File: src/rtl/wb_regfile.sv
// rtl/wb_regfile.sv - MEM/WB write-back stage: result select/extend, GPR file, bypass reads, retire trace
module wb_regfile #(
  parameter int NREG  = 32,
  parameter int CNT_W = 32
) (
  input  logic             clk,
  input  logic             reset,
  input  logic [31:0]      mem_pc,
  input  logic [31:0]      mem_alu_out,
  input  logic [31:0]      mem_ram_out,
  input  logic [31:0]      mem_rdata1,
  input  logic [2:0]       mem_rf_wsel,
  input  logic             mem_rf_nwe,
  input  logic [4:0]       mem_rd,
  input  logic [4:0]       raddr1,
  input  logic [4:0]       raddr2,
  output logic [31:0]      rdata1,
  output logic [31:0]      rdata2,
  output logic             wb_we,
  output logic [4:0]       wb_waddr,
  output logic [31:0]      wb_wdata,
  output logic [31:0]      wb_pc,
  output logic [CNT_W-1:0] wb_count
);

  localparam logic [2:0] SEL_ALU  = 3'd0;
  localparam logic [2:0] SEL_RAM  = 3'd1;
  localparam logic [2:0] SEL_LINK = 3'd2;
  localparam logic [2:0] SEL_RS   = 3'd3;
  localparam logic [2:0] SEL_LB   = 3'd4;
  localparam logic [2:0] SEL_LBU  = 3'd5;
  localparam logic [2:0] SEL_LH   = 3'd6;
  localparam logic [2:0] SEL_LHU  = 3'd7;

  logic [31:0]      r_gpr [NREG];
  logic [7:0]       w_byte;
  logic [15:0]      w_half;
  logic [31:0]      w_wdata;
  logic             w_fire;
  logic [31:0]      w_rd1;
  logic [31:0]      w_rd2;

  // A write only fires outside reset, when enabled (active-low) and not aimed at r0.
  assign w_fire = !reset && !mem_rf_nwe && (mem_rd != 5'd0);

  // Little-endian lane extraction from the aligned RAM word; alu_out[0] is ignored for halves.
  always_comb begin
    w_byte = mem_ram_out[7:0];
    case (mem_alu_out[1:0])
      2'd0:    w_byte = mem_ram_out[7:0];
      2'd1:    w_byte = mem_ram_out[15:8];
      2'd2:    w_byte = mem_ram_out[23:16];
      default: w_byte = mem_ram_out[31:24];
    endcase
    w_half = mem_alu_out[1] ? mem_ram_out[31:16] : mem_ram_out[15:0];
  end

  // Write-data select with sign/zero extension for sub-word loads.
  always_comb begin
    w_wdata = mem_alu_out;
    case (mem_rf_wsel)
      SEL_ALU:  w_wdata = mem_alu_out;
      SEL_RAM:  w_wdata = mem_ram_out;
      SEL_LINK: w_wdata = mem_pc + 32'd4;
      SEL_RS:   w_wdata = mem_rdata1;
      SEL_LB:   w_wdata = {{24{w_byte[7]}}, w_byte};
      SEL_LBU:  w_wdata = {24'd0, w_byte};
      SEL_LH:   w_wdata = {{16{w_half[15]}}, w_half};
      SEL_LHU:  w_wdata = {16'd0, w_half};
      default:  w_wdata = mem_alu_out;
    endcase
  end

  // GPR array: cleared on reset, otherwise commits the fired write on the edge.
  always_ff @(posedge clk) begin
    if (reset) begin
      for (int i = 0; i < NREG; i++) begin
        r_gpr[i] <= '0;
      end
    end else if (w_fire) begin
      r_gpr[mem_rd] <= w_wdata;
    end
  end

  // Read ports: r0 and reset force zero, a same-cycle write to the address is forwarded.
  always_comb begin
    w_rd1 = r_gpr[raddr1];
    w_rd2 = r_gpr[raddr2];
    if (reset || raddr1 == 5'd0) begin
      w_rd1 = '0;
    end else if (w_fire && mem_rd == raddr1) begin
      w_rd1 = w_wdata;
    end
    if (reset || raddr2 == 5'd0) begin
      w_rd2 = '0;
    end else if (w_fire && mem_rd == raddr2) begin
      w_rd2 = w_wdata;
    end
  end

  assign rdata1 = w_rd1;
  assign rdata2 = w_rd2;

  // Retire trace: strobe every cycle, payload only captured when a write fires.
  always_ff @(posedge clk) begin
    if (reset) begin
      wb_we    <= 1'b0;
      wb_waddr <= '0;
      wb_wdata <= '0;
      wb_pc    <= '0;
    end else begin
      wb_we <= w_fire;
      if (w_fire) begin
        wb_waddr <= mem_rd;
        wb_wdata <= w_wdata;
        wb_pc    <= mem_pc;
      end
    end
  end

  // Retire counter, free-running modulo 2^CNT_W.
  always_ff @(posedge clk) begin
    if (reset) begin
      wb_count <= '0;
    end else if (w_fire) begin
      wb_count <= wb_count + 1'b1;
    end
  end

endmodule

File: config.mk
export PLATFORM = asap7
export DESIGN_NAME = wb_regfile
export DESIGN_NICKNAME = d
export VERILOG_FILES = /design/src/rtl/wb_regfile.sv
export SDC_FILE = /design/constraint.sdc
export NUM_CORES = 2
export LEC_CHECK = 0
export BUFFER_PORTS_ARGS = -buffer_cell BUFx2_ASAP7_75t_R
export CORE_MARGIN = 0.75
export CORE_UTILIZATION = 60
export CORNER = TC
export DETAILED_ROUTE_END_ITERATION = 7
export GPL_ROUTABILITY_DRIVEN = 1
export PLACE_DENSITY_LB_ADDON = 0.08
export SLEW_MARGIN = 0
export SYNTH_ARGS = -nofsm -noshare
export SYNTH_HDL_FRONTEND = slang
export SYNTH_SLANG_ARGS = --single-unit
File: constraint.sdc
# times in ps, capacitances in fF
create_clock -name clk -period 960 [get_ports clk]
set_input_delay 96 -clock clk [delete_from_list [all_inputs] [get_ports clk]]
set_output_delay 96 -clock clk [all_outputs]
set_load 2 [all_outputs]
==> summary by stage <==
Routing
The total via count after detailed routing is between 80000 and 90000. After detailed routing, the number of remaining DRC violations is 0. After detailed routing, the number of vias per cell comes to about 10.

The number of detailed-route iterations in the first pass is 6. The detailed router put a total of about 10000 µm of wire on M2. The number of DRC markers in iteration 0 is 3094. The M4 layer wire length in the routed design is between 7000 and 8000 µm. The post-detailed-routing wire length is around 35000 µm. Dividing the detail-routed wire length by the instance count gives between 4 and 5 µm. In this run the remaining antenna-violating nets after routing total 0. Summed over all nets, wire length on M3 after detailed routing comes to about 16000 µm.

Layout
After filler insertion, the fill cell instance count of the layout stands at approximately 8600. The final layout contains 7888 nets. The ratio of cells with drive above 1 in the final layout is roughly 29%. The sequential cells in the finished layout cover a total of ~320 µm². The number of antenna diodes in the final layout is 0. The layout overhead on the synthesized area is 1.50%. In the final layout, the multi-input gates occupy around 550 µm².

Pwr
Across the VDD grid, the largest voltage drop is ~2.4 mV. In this run the power density over the cells is approximately 3100 nW/µm². The analysis attributes to cell leakage a power of around 0.93 µW.

Setup path
The sort of element at the end of the critical path is a primary output. The critical path start-end classification is in2out. STA puts the critical path data arrival time at 655 ps.

In this design, the stage delay of the slowest critical-path cell is about 120 ps. The path depth of the worst reg2reg path is 7. The required time at the worst-slack endpoint is between 800 and 900 ps.

The nature of the critical path startpoint is an input pin. The master of the slowest instance on the critical path is NOR3x1. Traced cell by cell, the critical path runs through BUFx8 > NOR2x1 > NAND2x1 > NOR3x1 > BUFx3 > OR3x1 > OA211x2 > BUFx2. The maximum fanout along the worst path is 70.

Synth
The count of cell types in the netlist is 41. The most used flip-flop cell after synthesis is DFFHQNx1. The combined area of all synthesized cells is 967 µm². When the netlist entered floorplanning its net count stood at 8211. The number of standard cells after synthesis is about 8000. The share of synthesized flip-flops with an asynchronous set or reset is 0%. For this run, the number of Yosys warnings is 1. The sequential-to-total area share from yosys stat is about a third.

A synthesized cell averages about 0.12 µm². In this run, synthesis produced a sequential element count of around 1100.

CTS
In this run, post-CTS repair resized a total of 0 instances. The sink count of the clock tree is around 1100. After clock tree synthesis, the clock-pin slew on the worst setup and hold paths is between 15 and 20 ps. The clock tree from TritonCTS is built.

The CTS buffer count is 61. The H-tree generated during clock tree synthesis spans 2 levels. Clock tree synthesis selected as its root buffer the cell BUFx8. The later pin in the worst-skew pair is clocked with a latency of between 100 and 150 ps. Counting along the longest clock path gives a buffer depth of 3.

STA
The slew at the pin with the worst max-slew slack is between 300 and 400 ps. The final number of hold-violating endpoints is 0. Setup total negative slack on the finished layout was measured at 0 ps. The worst clock skew is 9.48 ps. The headroom to the max-slew limit is -23.7%. The shortest clock period the worst path allows after layout is ~750 ps.

The post-layout worst setup margin is between 200 and 250 ps. Setup repair after global routing left no endpoint under its margin. The maximum clock frequency is 1.33 GHz. The count of final setup violators is 0.

The number of pins with negative max-slew slack in the final report was roughly 210. Dividing the final minimum period by the clock period gives about four fifths.

Place
The HPWL after detailed placement is 20500 µm. The congestion estimate from routability-driven global placement came to about 0.65. The count of input and output buffers is 314. The worst-case setup slack after placement is 248 ps.

Status
The flow ran to the end, but the final reports show violations. The final reports fail on max-slew violations.

GRT
The via count of the first global-routing pass is around 68000. Entering global routing, the biggest net connects roughly 170 pins. The first global-routing pass estimated between 40000 and 50000 µm of wire. The global-route congestion overflow total is 0. The combined global-route utilization of all metal layers is between 20% and 30%.

Hold path
The instance count along the most critical hold path is 2. The path type of the worst min-delay path is in2reg.

Run
The reported max-cap violation count is 0.

Die
The width of the die is roughly 42 µm. For this configuration, the core starts out at a cell density of 60.3%. The floorplan step defined a die boundary enclosing 1730 µm². The site row count is ~150.

During I/O placement, the number of pins put on the boundary was roughly 320. The height of the chip is about 42 µm. After floorplanning, the core was sized to cover between 1500 and 2000 µm².
-- layout by cell type, fill, tap and decap left out, drive strengths merged, types with 115 or more instances in the layout --
cell	instances
OAI21	841
BUF	604
INV	669
AND2	172
OR3	980
OA211	868
OA21	414
AO21	526
NAND2	844
AND3	115
DFFHQN	1094
-- what timing repair did --
item | CTS | global route
setup buffers | 0 | 0
hold buffers | 24 | 0
hold endpoints to repair | 24 | 0
-- cells in the mapped netlist (all sizes together) (113+ instances only) --
cell | n | area share (%)
AND3 | 115 | 1.0
BUF | 891 | 6.8
NAND2 | 844 | 7.6
AND2 | 172 | 1.6
OR3 | 980 | 8.9
OA21 | 414 | 4.4
DFFHQN | 1094 | 33
OAI21 | 841 | 10
OA211 | 868 | 10
INV | 660 | 3.0
AO21 | 526 | 4.8
NOR2 | 113 | 1.0
-- critical path, delay by kind of cell --
family	cells	cell delay [ps]
AOI/OAI and AO/OA	1	43
buffers and inverters	3	133
and+or+nand+nor	4	317
-- kinds of logic (layout without fill, tap and decap cells) --
kind of cell	Yosys count	in the layout	synth area share, %
AO/OA/AOI/OAI	2946	2946	34.2
AND/OR/NAND/NOR	2431	2431	22.4
buffers and inverters	1551	1274	9.77
flip-flops	1094	1094	33.0
XOR/XNOR	40	40	0.667
-- worst paths after layout --
| kind | startpoint | end | slack [ps] |
|---|---|---|---|
| min reg2reg | r_gpr[24][12]$_SDFFCE_PN0P_ | r_gpr[24][12]$_SDFFCE_PN0P_ | 63 |
| max reg2reg | wb_count[0]$_SDFFE_PP0P_ | wb_count[28]$_SDFFE_PP0P_ | 570 |
| min | mem_pc[4] | wb_pc[4]$_SDFFE_PP0P_ | 8 |
| max | reset | rdata2[12] | 209 |
-- state kept, by name, summed over array words and instances, names as in the netlist --
signal	flops
wb_wdata	32
wb_pc	32
r_gpr	992
wb_count	32
wb_we	1
wb_waddr	5
-- per-layer routing --
metal,vias up,track usage (%),share of wire [%]
M1,27800,-,-
M7,-,0.326,0.21
M4,1320,11.6,20
M6,18,0.181,0.30
M3,9618,43.7,45
M2,45000,49.0,29
M5,86,6.44,4.8
-- cell type report --
type                    instances  share of cell area (%)
inverters                     660                    2.97
clock buffers                  99                    2.60
clock inverters                10                   0.120
flip-flops and latches       1094                    32.5
well taps                     371                    1.10
repair buffers                505                    4.32
multi-input cells            5417                    56.4
-- power breakdown --
part	switching (µW)	leakage (µW)	internal, µW
Combinational	361	0.644	211
Sequential	10.3	0.240	1370
Clock	509	0.0405	560
-- per-stage QoR --
stage / utilization [%] / hold slack [ps] / std cells / total power [µW] / cell area, µm²
floorplan: - / 57.3 / 8062 / 1870 / 967
global placement: 59.3 / 60.6 / 8020 / 1980 / 951
detailed placement: 59.3 / 61.3 / 8020 / 1980 / 951
CTS: 61.1 / 0.0397 / 8153 / 3000 / 980
global route: 61.2 / 1.62 / 8156 / 3060 / 981
finish: 61.2 / 8.23 / 8156 / 3030 / 981
Note: power is estimated with default switching activity, not from simulation.
